$ cat src/rtl/rns_err_pkg.sv
// Shared types and default widths for the residue error event monitor.
// Imported by the monitor top and its counter sub-module.
package rns_err_pkg;

  typedef enum logic {
    IDLE = 1'b0,
    PEND = 1'b1
  } err_state_e;

  localparam int ERR_CNT_W    = 16;
  localparam int ERR_IDX_W    = 16;
  localparam int ERR_BURST_TH = 4;

endpackage

$ cat src/rtl/sat_counter.sv
// Parameterised up-counter with synchronous clear and optional saturation.
// clr together with inc loads 1, so a same-cycle event is never dropped.
module sat_counter #(
  parameter int W   = 8,
  parameter bit SAT = 1'b1
) (
  input  logic         clk,
  input  logic         reset,
  input  logic         inc,
  input  logic         clr,
  output logic [W-1:0] q
);

  logic [W-1:0] q_q;
  logic [W-1:0] q_d;

  always_comb begin
    q_d = q_q;
    if (clr) begin
      q_d = inc ? W'(1) : '0;
    end else if (inc && !(SAT && (&q_q))) begin
      q_d = q_q + W'(1);
    end
  end

  always_ff @(posedge clk) begin
    if (reset) begin
      q_q <= '0;
    end else begin
      q_q <= q_d;
    end
  end

  assign q = q_q;

endmodule

$ cat src/rtl/rns_err_event_monitor.sv
// Qualifies merged residue error flags, counts events and bursts, raises irq.
// Define ERR_MON_FIRST_IDX_EN to keep the first-error word index capture.
module rns_err_event_monitor
  import rns_err_pkg::*;
#(
  parameter int CNT_W    = ERR_CNT_W,
  parameter int IDX_W    = ERR_IDX_W,
  parameter int BURST_TH = ERR_BURST_TH
) (
  input  logic             clk,
  input  logic             reset,
  input  logic             err_in,
  input  logic             valid_in,
  input  logic             ack,
  input  logic             clr_cnt,
  output logic             err_irq,
  output logic             err_sticky,
  output logic             err_burst,
  output logic [CNT_W-1:0] err_count,
  output logic [IDX_W-1:0] first_err_idx
);

  localparam logic [CNT_W-1:0] TH   = CNT_W'(BURST_TH);
  localparam logic [CNT_W-1:0] THM1 = CNT_W'(BURST_TH - 1);

  err_state_e       state_q, state_d;
  logic             irq_q, irq_d;
  logic             sticky_q, sticky_d;
  logic             burst_q, burst_d;
  logic [IDX_W-1:0] idx_q, idx_d;
  logic [CNT_W-1:0] run_cnt;
  logic             ev;
  logic             eff_ack;
  logic             run_inc;
  logic             run_clr;

  assign ev      = valid_in & err_in;
  // an event in the ack cycle wins, so the ack is dropped entirely
  assign eff_ack = ack & (state_q == PEND) & ~ev;
  assign run_inc = ev & (run_cnt != TH);
  assign run_clr = (valid_in & ~err_in) | eff_ack;

  sat_counter #(
    .W   (CNT_W),
    .SAT (1'b1)
  ) u_err_cnt (
    .clk   (clk),
    .reset (reset),
    .inc   (ev),
    .clr   (clr_cnt),
    .q     (err_count)
  );

  sat_counter #(
    .W   (CNT_W),
    .SAT (1'b0)
  ) u_run_cnt (
    .clk   (clk),
    .reset (reset),
    .inc   (run_inc),
    .clr   (run_clr),
    .q     (run_cnt)
  );

  always_comb begin
    idx_d = idx_q;
    if (clr_cnt) begin
      idx_d = valid_in ? IDX_W'(1) : '0;
    end else if (valid_in) begin
      idx_d = idx_q + IDX_W'(1);
    end
  end

  always_comb begin
    state_d  = state_q;
    irq_d    = irq_q;
    sticky_d = sticky_q;
    burst_d  = burst_q;
    unique case (state_q)
      IDLE: if (ev) state_d = PEND;
      PEND: if (eff_ack) state_d = IDLE;
      default: state_d = IDLE;
    endcase
    irq_d    = (state_d == PEND);
    sticky_d = (state_d == PEND);
    if (eff_ack) begin
      burst_d = 1'b0;
    end else if (ev && (run_cnt >= THM1)) begin
      burst_d = 1'b1;
    end
  end

  always_ff @(posedge clk) begin
    if (reset) begin
      state_q  <= IDLE;
      irq_q    <= 1'b0;
      sticky_q <= 1'b0;
      burst_q  <= 1'b0;
      idx_q    <= '0;
    end else begin
      state_q  <= state_d;
      irq_q    <= irq_d;
      sticky_q <= sticky_d;
      burst_q  <= burst_d;
      idx_q    <= idx_d;
    end
  end

`ifdef ERR_MON_FIRST_IDX_EN
  logic [IDX_W-1:0] first_q, first_d;

  always_comb begin
    first_d = first_q;
    if (ev && ((state_q == IDLE) || ack)) begin
      first_d = idx_q;
    end
  end

  always_ff @(posedge clk) begin
    if (reset) begin
      first_q <= '0;
    end else begin
      first_q <= first_d;
    end
  end

  assign first_err_idx = first_q;
`else
  assign first_err_idx = '0;
`endif

  assign err_irq    = irq_q;
  assign err_sticky = sticky_q;
  assign err_burst  = burst_q;

endmodule

$ cat config.mk
export PLATFORM = ihp-sg13g2
export DESIGN_NAME = rns_err_event_monitor
export DESIGN_NICKNAME = d
export VERILOG_FILES = /design/src/rtl/rns_err_pkg.sv /design/src/rtl/sat_counter.sv /design/src/rtl/rns_err_event_monitor.sv
export SDC_FILE = /design/constraint.sdc
export NUM_CORES = 1
export LEC_CHECK = 0
export ABC_AREA = 1
export ABC_CLOCK_PERIOD_IN_PS = 4700
export BUFFER_PORTS_ARGS = -buffer_cell sg13g2_buf_2
export CAP_MARGIN = 25
export CORE_MARGIN = 35
export CORE_UTILIZATION = 27
export DETAILED_ROUTE_END_ITERATION = 16
export MAX_ROUTING_LAYER = Metal4
export RECOVER_POWER = 100
export SLEW_MARGIN = 20
export SYNTH_ARGS = -nofsm -noshare
export SYNTH_HDL_FRONTEND = slang
export SYNTH_SLANG_ARGS = --single-unit
$ cat constraint.sdc
create_clock -name clk -period 4.7 [get_ports clk]
set_input_delay 0.235 -clock clk [delete_from_list [all_inputs] [get_ports clk]]
set_output_delay 0.235 -clock clk [all_outputs]
set_load 0.05 [all_outputs]
# Yosys cells after proc, flatten, opt, wreduce, memory -nomap -nowiden
# Cells that the tools add are included.
# op_classes
add_sub_neg,2
mul,0
div,0
order_cmp,1
eq_ne,1
n_shift,0
n_mux,9
n_bitwise,9
n_reduce_logical,7
# ops
op,n
16-bit 2-to-1 mux,4
"16-bit by 1-bit adder with 16-bit output, second input constant",2
"16-bit by 2-bit >= comparator with 1-bit output, second input constant",1
"16-bit by 3-bit inequality test with 1-bit output, second input constant",1
16-bit AND reduction,1
1-bit AND,5
1-bit 2-to-1 mux,4
2-bit nonzero test,2
1-bit NOT,3
1-bit logical AND,2
1-bit case mux with 2 select lines,1
2-bit OR reduction,1
1-bit logical NOT,1
1-bit bitwise OR,1
# word_totals
reg_bits,34
latch_bits,0
ram_bits,0
romBits,0
input_bits,6
wordCells,33
n_memories,0

# Depth between registers and ports, before layout
# Gate-level depths: netlist of run 1.
# logic_depth
depth_word,5
mapped_depth,12

# By module
# From an unflattened synthesis of run 1, not the netlist that was laid out.
# unflattened
cells_unflattened,257
hier_area_um2,3474.6
# modules_own_cells
module,instances,cells_per_inst,area_per_inst_um2,seq_area_each_um2
sat_counter at u_err_cnt,1,118,1613.0,783.8
sat_counter at u_run_cnt,1,87,1359.0,783.8
rns_err_event_monitor,1,52,502.6,98.0

# Worst setup path before layout of run 1
# OpenSTA, ideal clock, no wires.
# synth_timing
kind,register to register
startpoint,reg u_err_cnt.q_q[1] (netlist: u_err_cnt.q[1])
endpoint,reg u_err_cnt.q_q[10] (netlist: u_err_cnt.q[10])
arrival_ns,1.636
t_required_ns,4.576
slack_ns,2.940
stages_incl_launch_ff,13
n_path_buf,1
synth_period_minus_slack_ns,1.760
cell_sequence,dfrbpq_1 -> nand2_2 -> nor3_2 -> nand4_1 -> nor3_2 -> nand4_1 -> nor3_2 -> nand3_1 -> nand2_2 -> nand2_2 -> buf_4 -> nor2_1 -> a21oi_1
# synth_via
elab_chain_len,4
word_cells_on_any_way,7
classes_between,add/sub (1); mux (2); reduce/logical (4)
# synth_lines
item,line_no,rtl
"start, declared",sat_counter.sv:14,logic [W-1:0] q_q;
"start signal, assigned",sat_counter.sv:30,q_q <= q_d;
branches (longest 4 deep; another with 16-bit by 1-bit adder with 16-bit output),--,
# Parallel ways; which one is timed is not known. The select of a mux whose other input is x is not followed.
# A chain may end at the register's enable or synchronous reset.

# Worst setup path after layout of run 1
# layout_timing
startpoint,reg u_err_cnt.q_q[0] (netlist: u_err_cnt.q[0])
endpoint,reg u_err_cnt.q_q[8] (netlist: u_err_cnt.q[8])
# The elaborated chain is that of the path after synthesis.

==> summary.txt, run 1 <==
Clock sink count: 34
Max cap viols: 0
Initial Utilization: 28.4%
1st-pass router iterations: 4
Worst slew margin: 89.2%
Final Wtd Congestion: 0.633
Vias in the first global route: 1666
Gr ovfl total: 0
Final net count: 312
Setup crit end kind: flip-flop
Post-layout util: 33.0%
CTS root buffer: buf_4
Post-CTS setup buffer count: 0
Reg2reg setup slack: 2470 ps
Initial DRC Count: 69
PD cells: 156 nW/um^2
Die X: 181 microns
Clock slew at the register clock pins of the worst setup and hold paths: 40 ps
Seq pwr share: 67.0%
Worst-skew pair later-pin latency: 230 ps
Tapcells: 0
Hold_buf cts: 0
GRT Total Usage: 3.81%
Post-synth top area cell: dfrbpq_1
Site row count: 28
Result of the run: finished clean
Largest net degree at the start of global routing: 9
Initial antenna violation count: 0
Antenna cell count: 0
Mapped cell area: 3330 sq um
Syn. warnings: 1
Unique masters post-synth: 24
Post-DP HPWL: 5.29 mm
Slew Limit Fails: 0
Worst Max-Slew Pin Slew: 271 ps
Hold-critical path depth: 2
CTS resizes: 0
Vias: 1565
Metal3 wire length: 3.21 mm
Htree depth: 3
Switching Share: 19.7%
Register-to-Register Path Depth: 12
Leakage: 494 nW
Clock share of power: 23.9%
Post-Syn Instances: 238
Syn_area_per_cell: 14.0 sq um
Top cells by area, synth: dfrbpq_1, nor2_1, a21oi_1, inv_1, nand3_1
Filler instances: 816
Endpoints failing hold: 0
Die H: 181 microns
Sequential-to-total area share from yosys stat: 49.9%
Pwr Total: 0.000603 W
CTS Buf Count: 9
Post-route setup TNS: 0 ps
HP Class: input port to flip-flop
Crit Path Max Fanout: 8
Arrival @ worst endpoint: 2330 ps
Crit path launch type: flip-flop
WL per Instance: 20.5 microns
Setup-failing EPs final: 0
Max-fanout violation count: 0
Fin crit period: 2230 ps
Count leader, synth: dfrbpq_1
Fin crit share: 47.4%
Comb power frac: 9.1%
CTS Buffer Depth: 2
Crit path kind: flip-flop to flip-flop
Vias per cell: 5.05
First-pass GRT wire length: 10.1 mm
Fin Clk Skew: 4.81 ps
DRC Markers: 0
Max Fclk: 449 MHz
RSZ-0062 raised after global routing: false
Core area: 11700 sq um
CTS tree: done
Share of the synthesized area in the top cell type: 49.9%
Ports: 41
Die Footprint: 32800 sq um
Int Pwr: 0.000484 W
Number of synthesized register bits: 34
DRT Metal2 WL: 3.12 mm
Post-synth top cells: dfrbpq_1, inv_1, nor2_1
Peak supply drop: 0.00458 V
Area growth, synth to finish: 16.2%
Worst EP required: 4800 ps
WL Metal4: 30 microns
Routed WL: 6.37 mm
NetSw: 0.000119 W
DRT antenna net count: 0
Dominant synthesized flop cell: dfrbpq_1
Fraction of layout cells with a size suffix above 1: 4.52%
PortBufs: 24
-- cells by family after synthesis --
family | synth area share [%]
AOI/OAI and AO/OA | 9.79
xor gates and xnor gates | 0.435
buffers and inverters | 10.4
DFF | 49.9
other | 0.435
and+or+nand+nor | 29.0
-- layout make-up --
class	count	area (sq um)	share of cell area, %
clock buffer	9	131	3.37
sequential	34	1670	43.0
inverter	33	180	4.64
multi-input combinational	148	1280	32.9
clock inverter	6	32.7	0.843
timing repair buffer	30	227	5.85
tie	50	363	9.37
-- flip-flops by register name, indices dropped and copies added (netlist names) --
| name | flops |
|---|---|
| err_burst | 1 |
| err_sticky | 1 |
| u_err_cnt.q | 16 |
| u_run_cnt.q | 16 |
-- critical path, cell delays in order (launching register included) --
cell and delay, ps:
dfrbpq_1 210, nand2_1 120, nor3_1 160, nand4_1 220, nor3_1 180, nand4_1 220
nor3_1 240, nand3_1 140, nand2_1 100, nand2_1 190, buf_1 190, nor2_1 80
a21oi_1 50
-- power groups by stage --
| stage | registers (W) | logic, W | clock network [W] |
|---|---|---|---|
| detailed placement | 0.000409 | 0.0000560 | 0 |
| global route | 0.000404 | 0.0000607 | 0.000164 |
| floorplan | 0.000419 | 0.0000355 | 0 |
| global placement | 0.000409 | 0.0000557 | 0 |
| finish | 0.000404 | 0.0000546 | 0.000144 |
| CTS | 0.000404 | 0.0000562 | 0.000149 |
-- worst paths after layout --
| path | startpoint | end |
|---|---|---|
| worst min-delay path | reset | err_burst$_SDFFE_PP0P_ |
| worst max register to register | u_err_cnt.q[0]$_SDFFE_PP0P_ | u_err_cnt.q[8]$_SDFFE_PP0P_ |
| worst min register to register | err_burst$_SDFFE_PP0P_ | err_burst$_SDFFE_PP0P_ |
| worst max-delay path | u_err_cnt.q[0]$_SDFFE_PP0P_ | u_err_cnt.q[8]$_SDFFE_PP0P_ |
-- layout by cell type, fill, tap and decap left out, types with 4 or more instances in the layout --
cell type	n
a21oi_1	22
buf_1	25
buf_2	5
buf_4	9
dfrbpq_1	34
inv_1	39
nand2_1	25
nand2b_1	4
nand3_1	18
nand4_1	5
nor2_1	32
nor2b_1	8
nor3_1	14
o21ai_1	11
tiehi	34
tielo	16
-- layer usage --
layer | vias to the layer above | GRT usage, % | part of all wire (%)
Metal5 | - | - | 0
Metal4 | 0 | 0 | 0.47
Metal3 | 10 | 4.92 | 50
Metal2 | 680 | 6.21 | 49
Metal1 | 875 | - | -
-- through the flow --
step	std cells	cell area (sq um)	worst slack, ps	hold slack (ps)
finish	310	3870	2470	153
global route	310	3870	2120	124
CTS	310	3940	2760	139
detailed placement	295	3780	2790	293
global placement	295	3780	2880	289
floorplan	286	3680	2940	288
Power figures use the tool's default switching activity.
==> run 2: changes to the inputs <==
--- a/config.mk
+++ b/config.mk
@@ -6,7 +6,7 @@
 export NUM_CORES = 1
 export LEC_CHECK = 0
 export ABC_AREA = 1
-export ABC_CLOCK_PERIOD_IN_PS = 4700
+export ABC_CLOCK_PERIOD_IN_PS = 2230
 export BUFFER_PORTS_ARGS = -buffer_cell sg13g2_buf_2
 export CAP_MARGIN = 25
 export CORE_MARGIN = 35
==> constraint.sdc (replaced) <==
create_clock -name clk -period 2.23 [get_ports clk]
set_input_delay 0.1115 -clock clk [delete_from_list [all_inputs] [get_ports clk]]
set_output_delay 0.1115 -clock clk [all_outputs]
set_load 0.05 [all_outputs]
==> run 2 against run 1 <==
Net effect: via count is 1.4% lower; count of clock-buffer cells in the layout unchanged; fmax up 14%; clock skew grew 2.5 ps; final cell count is 0.32% lower; total power increased by 110%; sequential share of layout area decreased by 0.28 points; routed wire length up 1.3%; largest cell class unchanged; critical endpoint is now u_err_cnt.q[2]$_SDFFE_PP0P_.
==> summary.txt, run 2 (synthesized netlist as in run 1, its figures left out) <==
Register-to-Register Path Depth: 11 (was 12)
Seq pwr share: 67.2% (was 67.0%)
Vias per cell: 4.99 (was 5.05)
Post-route setup TNS: 0 ps (unchanged)
HP Class: input port to flip-flop (unchanged)
Vias: 1543 (was 1565)
Max cap viols: 0 (unchanged)
Antenna cell count: 0 (unchanged)
DRC Markers: 0 (unchanged)
Critical path's slowest cell: nand4_1 (was nor3_1)
Final Wtd Congestion: 0.630 (was 0.633)
Fin Clk Skew: 7.34 ps (was 4.81 ps)
Site row count: 28 (unchanged)
Initial DRC Count: 42 (was 69)
Leakage: 495 nW (was 494 nW)
Worst slew margin: 88.2% (was 89.2%)
Clock sink count: 34 (unchanged)
Worst Max-Slew Pin Slew: 296 ps (was 271 ps)
Crit path launch type: flip-flop (unchanged)
Initial Utilization: 28.4% (unchanged)
Die X: 181 microns (unchanged)
Most common cell after layout, fill and taps aside: inv_1 (unchanged)
Result of the run: finished clean (unchanged)
Int Pwr: 0.00102 W (was 0.000484 W)
Levels on crit path: 11 (was 12)
Most frequent cells in the layout: inv_1, dfrbpq_1, tiehi (unchanged)
Fin crit period: 1960 ps (was 2230 ps)
Routed WL: 6.45 mm (was 6.37 mm)
Setup crit end kind: flip-flop (unchanged)
Pwr Total: 0.00127 W (was 0.000603 W)
Largest net degree at the start of global routing: 9 (unchanged)
CTS root buffer: buf_4 (unchanged)
Comb power frac: 9.1% (about the same)
Initial antenna violation count: 0 (unchanged)
RSZ-0062 raised after global routing: false (unchanged)
Die Footprint: 32800 sq um (unchanged)
Switching Share: 19.6% (was 19.7%)
Arrival @ worst endpoint: 2060 ps (was 2330 ps)
Post-CTS setup buffer count: 0 (unchanged)
CP Cell Sequence: nand2_2 -> nor3_2 -> nand4_1 -> nor3_2 -> nand4_1 -> nor3_2 -> nand3_1 -> nand2_2 -> nand2_1 -> buf_1 -> a21oi_1 (was nand2_1 -> nor3_1 -> nand4_1 -> nor3_1 -> nand4_1 -> nor3_1 -> nand3_1 -> nand2_1 -> nand2_1 -> buf_1 -> nor2_1 -> a21oi_1)
Tapcells: 0 (unchanged)
CTS resizes: 0 (unchanged)
WL per Instance: 20.9 microns (was 20.5 microns)
PD cells: 325 nW/um^2 (was 156 nW/um^2)
Die H: 181 microns (unchanged)
Max-fanout violation count: 0 (unchanged)
Core area: 11700 sq um (unchanged)
PortBufs: 24 (unchanged)
Endpoints failing hold: 0 (unchanged)
Htree depth: 3 (unchanged)
GRT Total Usage: 3.91% (was 3.81%)
Top cell family by delay on the critical path: simple AND/OR/NAND/NOR gates (unchanged)
CP max stage delay: 230 ps (was 240 ps)
1st-pass router iterations: 4 (unchanged)
Non-filler cells, final: 309 (was 310)
Final net count: 311 (was 312)
Ports: 41 (unchanged)
CTS tree: done (unchanged)
Vias in the first global route: 1692 (was 1666)
CTS Buf Count: 9 (unchanged)
NetSw: 0.000249 W (was 0.000119 W)
First-pass GRT wire length: 10.4 mm (was 10.1 mm)
Clock share of power: 23.7% (was 23.9%)
Filler instances: 799 (was 816)
DRT antenna net count: 0 (unchanged)
Fraction of layout cells with a size suffix above 1: 6.47% (was 4.52%)
CP bufs+invs: 1 (unchanged)
Gr ovfl total: 0 (unchanged)
Most frequent cell on the critical path: nor3_2
Hold-critical path depth: 2 (unchanged)
Post-DP HPWL: 5.31 mm (was 5.29 mm)
Max Fclk: 509 MHz (was 449 MHz)
Worst-skew pair later-pin latency: 230 ps (about the same)
Setup-failing EPs final: 0 (unchanged)
CTS Buffer Depth: 2 (unchanged)
Crit Path Max Fanout: 7 (was 8)
Hold_buf cts: 0 (unchanged)
Slew Limit Fails: 0 (unchanged)
Fin crit share: 88.0% (was 47.4%)
Post-layout util: 33.2% (was 33.0%)
Clock slew at the register clock pins of the worst setup and hold paths: 40 ps (about the same)
Dpl cells: 294 (was 295)
Crit path kind: flip-flop to flip-flop (unchanged)
Worst EP required: 2330 ps (was 4800 ps)
Peak supply drop: 0.00214 V (was 0.00458 V)
Area growth, synth to finish: 16.9% (was 16.2%)
run 2: worst paths after layout:
kind,startpoint,endpoint,slack [ps]
worst max register to register,u_err_cnt.q[1]$_SDFFE_PP0P_,u_err_cnt.q[2]$_SDFFE_PP0P_,270
worst min-delay path,reset,err_sticky$_SDFF_PP0_,40
worst max-delay path,u_err_cnt.q[1]$_SDFFE_PP0P_,u_err_cnt.q[2]$_SDFFE_PP0P_,270
worst min register to register,err_burst$_SDFFE_PP0P_,err_burst$_SDFFE_PP0P_,300
run 2: power groups by stage:
stage / combinational, W / clock, W / sequential, W
global placement: 0.000117 / 0 / 0.000861
detailed placement: 0.000118 / 0 / 0.000862
CTS: 0.000118 / 0.000316 / 0.000852
floorplan: 0.0000748 / 0 / 0.000882
global route: 0.000130 / 0.000341 / 0.000853
finish: 0.000116 / 0.000301 / 0.000852
run 2: through the flow:
stage          setup WS, ps  hold slack [ps]  instance area (sq um)
6_report                267             36.6                   3900
5_1_grt                19.7             6.91                   3900
4_1_cts                 272             18.1                   3930
3_5_place_dp            280              263                   3770
3_3_place_gp            394              262                   3770
2_1_floorplan           470              164                   3680
run 2: layer usage:
| layer | part of all wire, % | wire length (microns) | track usage (%) | up-vias |
|---|---|---|---|---|
| Metal1 | - | - | - | 869 |
| Metal5 | 0 | 0 | - | - |
| Metal3 | 50 | 3250 | 5.23 | 11 |
| Metal2 | 49 | 3140 | 6.16 | 663 |
| Metal4 | 0.85 | 55 | 0 | 0 |
run 2: cell type report:
cell class / instances / area [sq um] / area share (%)
inverter: 33 / 180 / 4.61
clock buffer: 9 / 131 / 3.35
multi-input combinational: 148 / 1310 / 33.6
clock inverter: 6 / 32.7 / 0.838
tie: 50 / 363 / 9.31
timing repair buffer: 29 / 220 / 5.63
sequential: 34 / 1670 / 42.7
==> run 3: changes to the inputs <==
--- a/config.mk
+++ b/config.mk
@@ -6,7 +6,7 @@
 export NUM_CORES = 1
 export LEC_CHECK = 0
 export ABC_AREA = 1
-export ABC_CLOCK_PERIOD_IN_PS = 2230
+export ABC_CLOCK_PERIOD_IN_PS = 2200
 export BUFFER_PORTS_ARGS = -buffer_cell sg13g2_buf_2
 export CAP_MARGIN = 25
 export CORE_MARGIN = 35
==> constraint.sdc (replaced) <==
create_clock -name clk -period 2.2 [get_ports clk]
set_input_delay 0.11 -clock clk [delete_from_list [all_inputs] [get_ports clk]]
set_output_delay 0.11 -clock clk [all_outputs]
set_load 0.05 [all_outputs]
==> run 3 against run 2 <==
Net effect: setup slack lost 5.3 ps; first-iteration DRC count grew 19%; clock skew shrank 4.0 ps; design area grew 0.56%; flip-flop and latch count is the same; routed wire length grew 0.11%; utilization grew 0.19 points; sequential power grew 1%; final cell count grew 0.97%; count of clock-buffer cells in the layout is the same; die area is the same.
==> summary.txt, run 3 (synthesized netlist as in run 1, its figures left out) <==
WL per Instance: 20.7 microns (was 20.9 microns)
Worst hold slack: 28.1 ps (was 36.6 ps)
Crit path kind: flip-flop to flip-flop (unchanged)
DRT Metal2 WL: 3.29 mm (was 3.14 mm)
Die Footprint: 32800 sq um (unchanged)
Worst EP required: 2300 ps (was 2330 ps)
Hold Path End: err_burst$_SDFFE_PP0P_ (was err_sticky$_SDFF_PP0_)
Initial DRC Count: 50 (was 42)
Slew Limit Fails: 0 (unchanged)
Core area: 11700 sq um (unchanged)
HP Class: input port to flip-flop (unchanged)
Result of the run: finished clean (unchanged)
PD cells: 329 nW/um^2 (was 325 nW/um^2)
GR Layer Usage Metal3: 4.79% (was 5.23%)
Most frequent cells in the layout: inv_1, dfrbpq_1, tiehi (unchanged)
CTS root buffer: buf_4 (unchanged)
Antenna cell count: 0 (unchanged)
Gr ovfl total: 0 (unchanged)
Crit Path Max Fanout: 6 (was 7)
Die X: 181 microns (unchanged)
Vias in the first global route: 1669 (was 1692)
Metal4 Track Usage GR: 0% (unchanged)
Max-fanout violation count: 0 (unchanged)
1st-pass router iterations: 4 (unchanged)
RSZ-0062 raised after global routing: false (unchanged)
Pwr Total: 0.00129 W (was 0.00127 W)
Initial antenna violation count: 0 (unchanged)
Site row count: 28 (unchanged)
WL Metal4: 29 microns (was 55 microns)
CTS Buf Count: 9 (unchanged)
Metal3 wire length: 3.14 mm (was 3.25 mm)
Critical path's slowest cell: nand4_1 (unchanged)
Leakage: 491 nW (was 495 nW)
Max cap viols: 0 (unchanged)
GRT Total Usage: 3.87% (was 3.91%)
Worst R2R Start: u_err_cnt.q[1]$_SDFFE_PP0P_ (unchanged)
Worst-skew pair later-pin latency: 230 ps (about the same)
Vias: 1542 (was 1543)
CTS resizes: 0 (unchanged)
CTS Buffer Depth: 2 (unchanged)
CP max stage delay: 240 ps (was 230 ps)
Ports: 41 (unchanged)
PortBufs: 24 (unchanged)
Vias per cell: 4.94 (was 4.99)
Fin crit period: 1940 ps (was 1960 ps)
Setup crit end kind: flip-flop (unchanged)
Htree depth: 3 (unchanged)
Dpl cells: 296 (was 294)
Fraction of layout cells with a size suffix above 1: 6.09% (was 6.47%)
Die H: 181 microns (unchanged)
Final net count: 314 (was 311)
Non-filler cells, final: 312 (was 309)
Setup-failing EPs final: 0 (unchanged)
Final Wtd Congestion: 0.631 (was 0.630)
DRC Markers: 0 (unchanged)
Hold-critical path depth: 2 (unchanged)
Routed WL: 6.46 mm (was 6.45 mm)
Post-route setup TNS: 0 ps (unchanged)
Endpoints failing hold: 0 (unchanged)
Worst Max-Slew Pin Slew: 246 ps (was 296 ps)
Register-to-Register Path Depth: 12 (was 11)
Most frequent cell on the critical path: nor3_2 (unchanged)
Post-layout util: 33.4% (was 33.2%)
First-pass GRT wire length: 10.2 mm (was 10.4 mm)
Metal2 usage: 6.58% (was 6.16%)
Max Fclk: 516 MHz (was 509 MHz)
Largest net degree at the start of global routing: 9 (unchanged)
Arrival @ worst endpoint: 2040 ps (was 2060 ps)
Worst slew margin: 90.2% (was 88.2%)
Clock sink count: 34 (unchanged)
CP Cell Sequence: nand2_2 -> nor3_2 -> nand4_1 -> buf_4 -> nor3_2 -> nand4_1 -> nor3_2 -> nand3_1 -> nand2_1 -> nand2_1 -> buf_1 -> a21oi_1 (was nand2_2 -> nor3_2 -> nand4_1 -> nor3_2 -> nand4_1 -> nor3_2 -> nand3_1 -> nand2_2 -> nand2_1 -> buf_1 -> a21oi_1)
CTS tree: done (unchanged)
Clock slew at the register clock pins of the worst setup and hold paths: 40 ps (about the same)
Tapcells: 0 (unchanged)
Gr busiest metal: Metal2 (unchanged)
Reg2reg setup slack: 260 ps (was 270 ps)
Hold Crit Start: reset (unchanged)
Post-DP HPWL: 5.33 mm (was 5.31 mm)
Area growth, synth to finish: 17.6% (was 16.9%)
Reg2Reg Capture Point: u_err_cnt.q[2]$_SDFFE_PP0P_ (unchanged)
Fin crit share: 88.1% (was 88.0%)
Most common cell after layout, fill and taps aside: inv_1 (unchanged)
Peak supply drop: 0.00195 V (was 0.00214 V)
Crit path launch type: flip-flop (unchanged)
Fin Clk Skew: 3.35 ps (was 7.34 ps)
DRT antenna net count: 0 (unchanged)
Initial Utilization: 28.4% (unchanged)
[run 3: repair_timing]
action | 4_1_cts | 5_1_grt
hold buffers | 0 | 0
setup endpoints to repair | 0 | 3
setup buffers | 0 | 1
[run 3: worst max-delay path by stage]
stage / slack [ps] / end / start / cells after the start
after floorplan: 440 / u_err_cnt.q[10]$_SDFFE_PP0P_ / u_err_cnt.q[1]$_SDFFE_PP0P_ / 12
after global placement: 390 / u_err_cnt.q[5]$_SDFFE_PP0P_ / u_err_cnt.q[0]$_SDFFE_PP0P_ / 11
after detailed placement: 240 / u_err_cnt.q[2]$_SDFFE_PP0P_ / u_err_cnt.q[1]$_SDFFE_PP0P_ / 11
after CTS: 220 / u_err_cnt.q[2]$_SDFFE_PP0P_ / u_err_cnt.q[1]$_SDFFE_PP0P_ / 11
after global routing: 10 / u_err_cnt.q[2]$_SDFFE_PP0P_ / u_err_cnt.q[1]$_SDFFE_PP0P_ / 12
final: 260 / u_err_cnt.q[2]$_SDFFE_PP0P_ / u_err_cnt.q[1]$_SDFFE_PP0P_ / 12
[run 3: area by class of cell]
cell class,instances,area (sq um)
fillers,818,7810
flip-flops and latches,34,1670
multi-input cells,148,1300
tie cells,50,363
repair buffers,32,249
inverters,33,180
clock buffers,9,131
clock inverters,6,32.7
[run 3: metrics by stage]
step,setup slack (ps),cell area [sq um]
after floorplan,440,3680
after global placement,388,3780
after detailed placement,243,3780
after CTS,224,3950
after global routing,10.4,3920
final,262,3920
[run 3: routing by layer]
layer | vias up | part of all wire (%)
Metal5 | - | 0
Metal4 | 0 | 0.45
Metal3 | 10 | 49
Metal2 | 650 | 51
Metal1 | 882 | -
[run 3: critical path, delay by kind of cell, from the launching register on]
family | cells | cell delay (ps)
compound gates | 1 | 90
buf+inv | 2 | 280
flops | 1 | 220
simple gates | 9 | 1210
[run 3: report_power, final]
group          internal, W  switching (W)
Sequential        0.000855     0.00000945
Combinational    0.0000214      0.0000955
Clock             0.000158       0.000149
Total              0.00103       0.000254
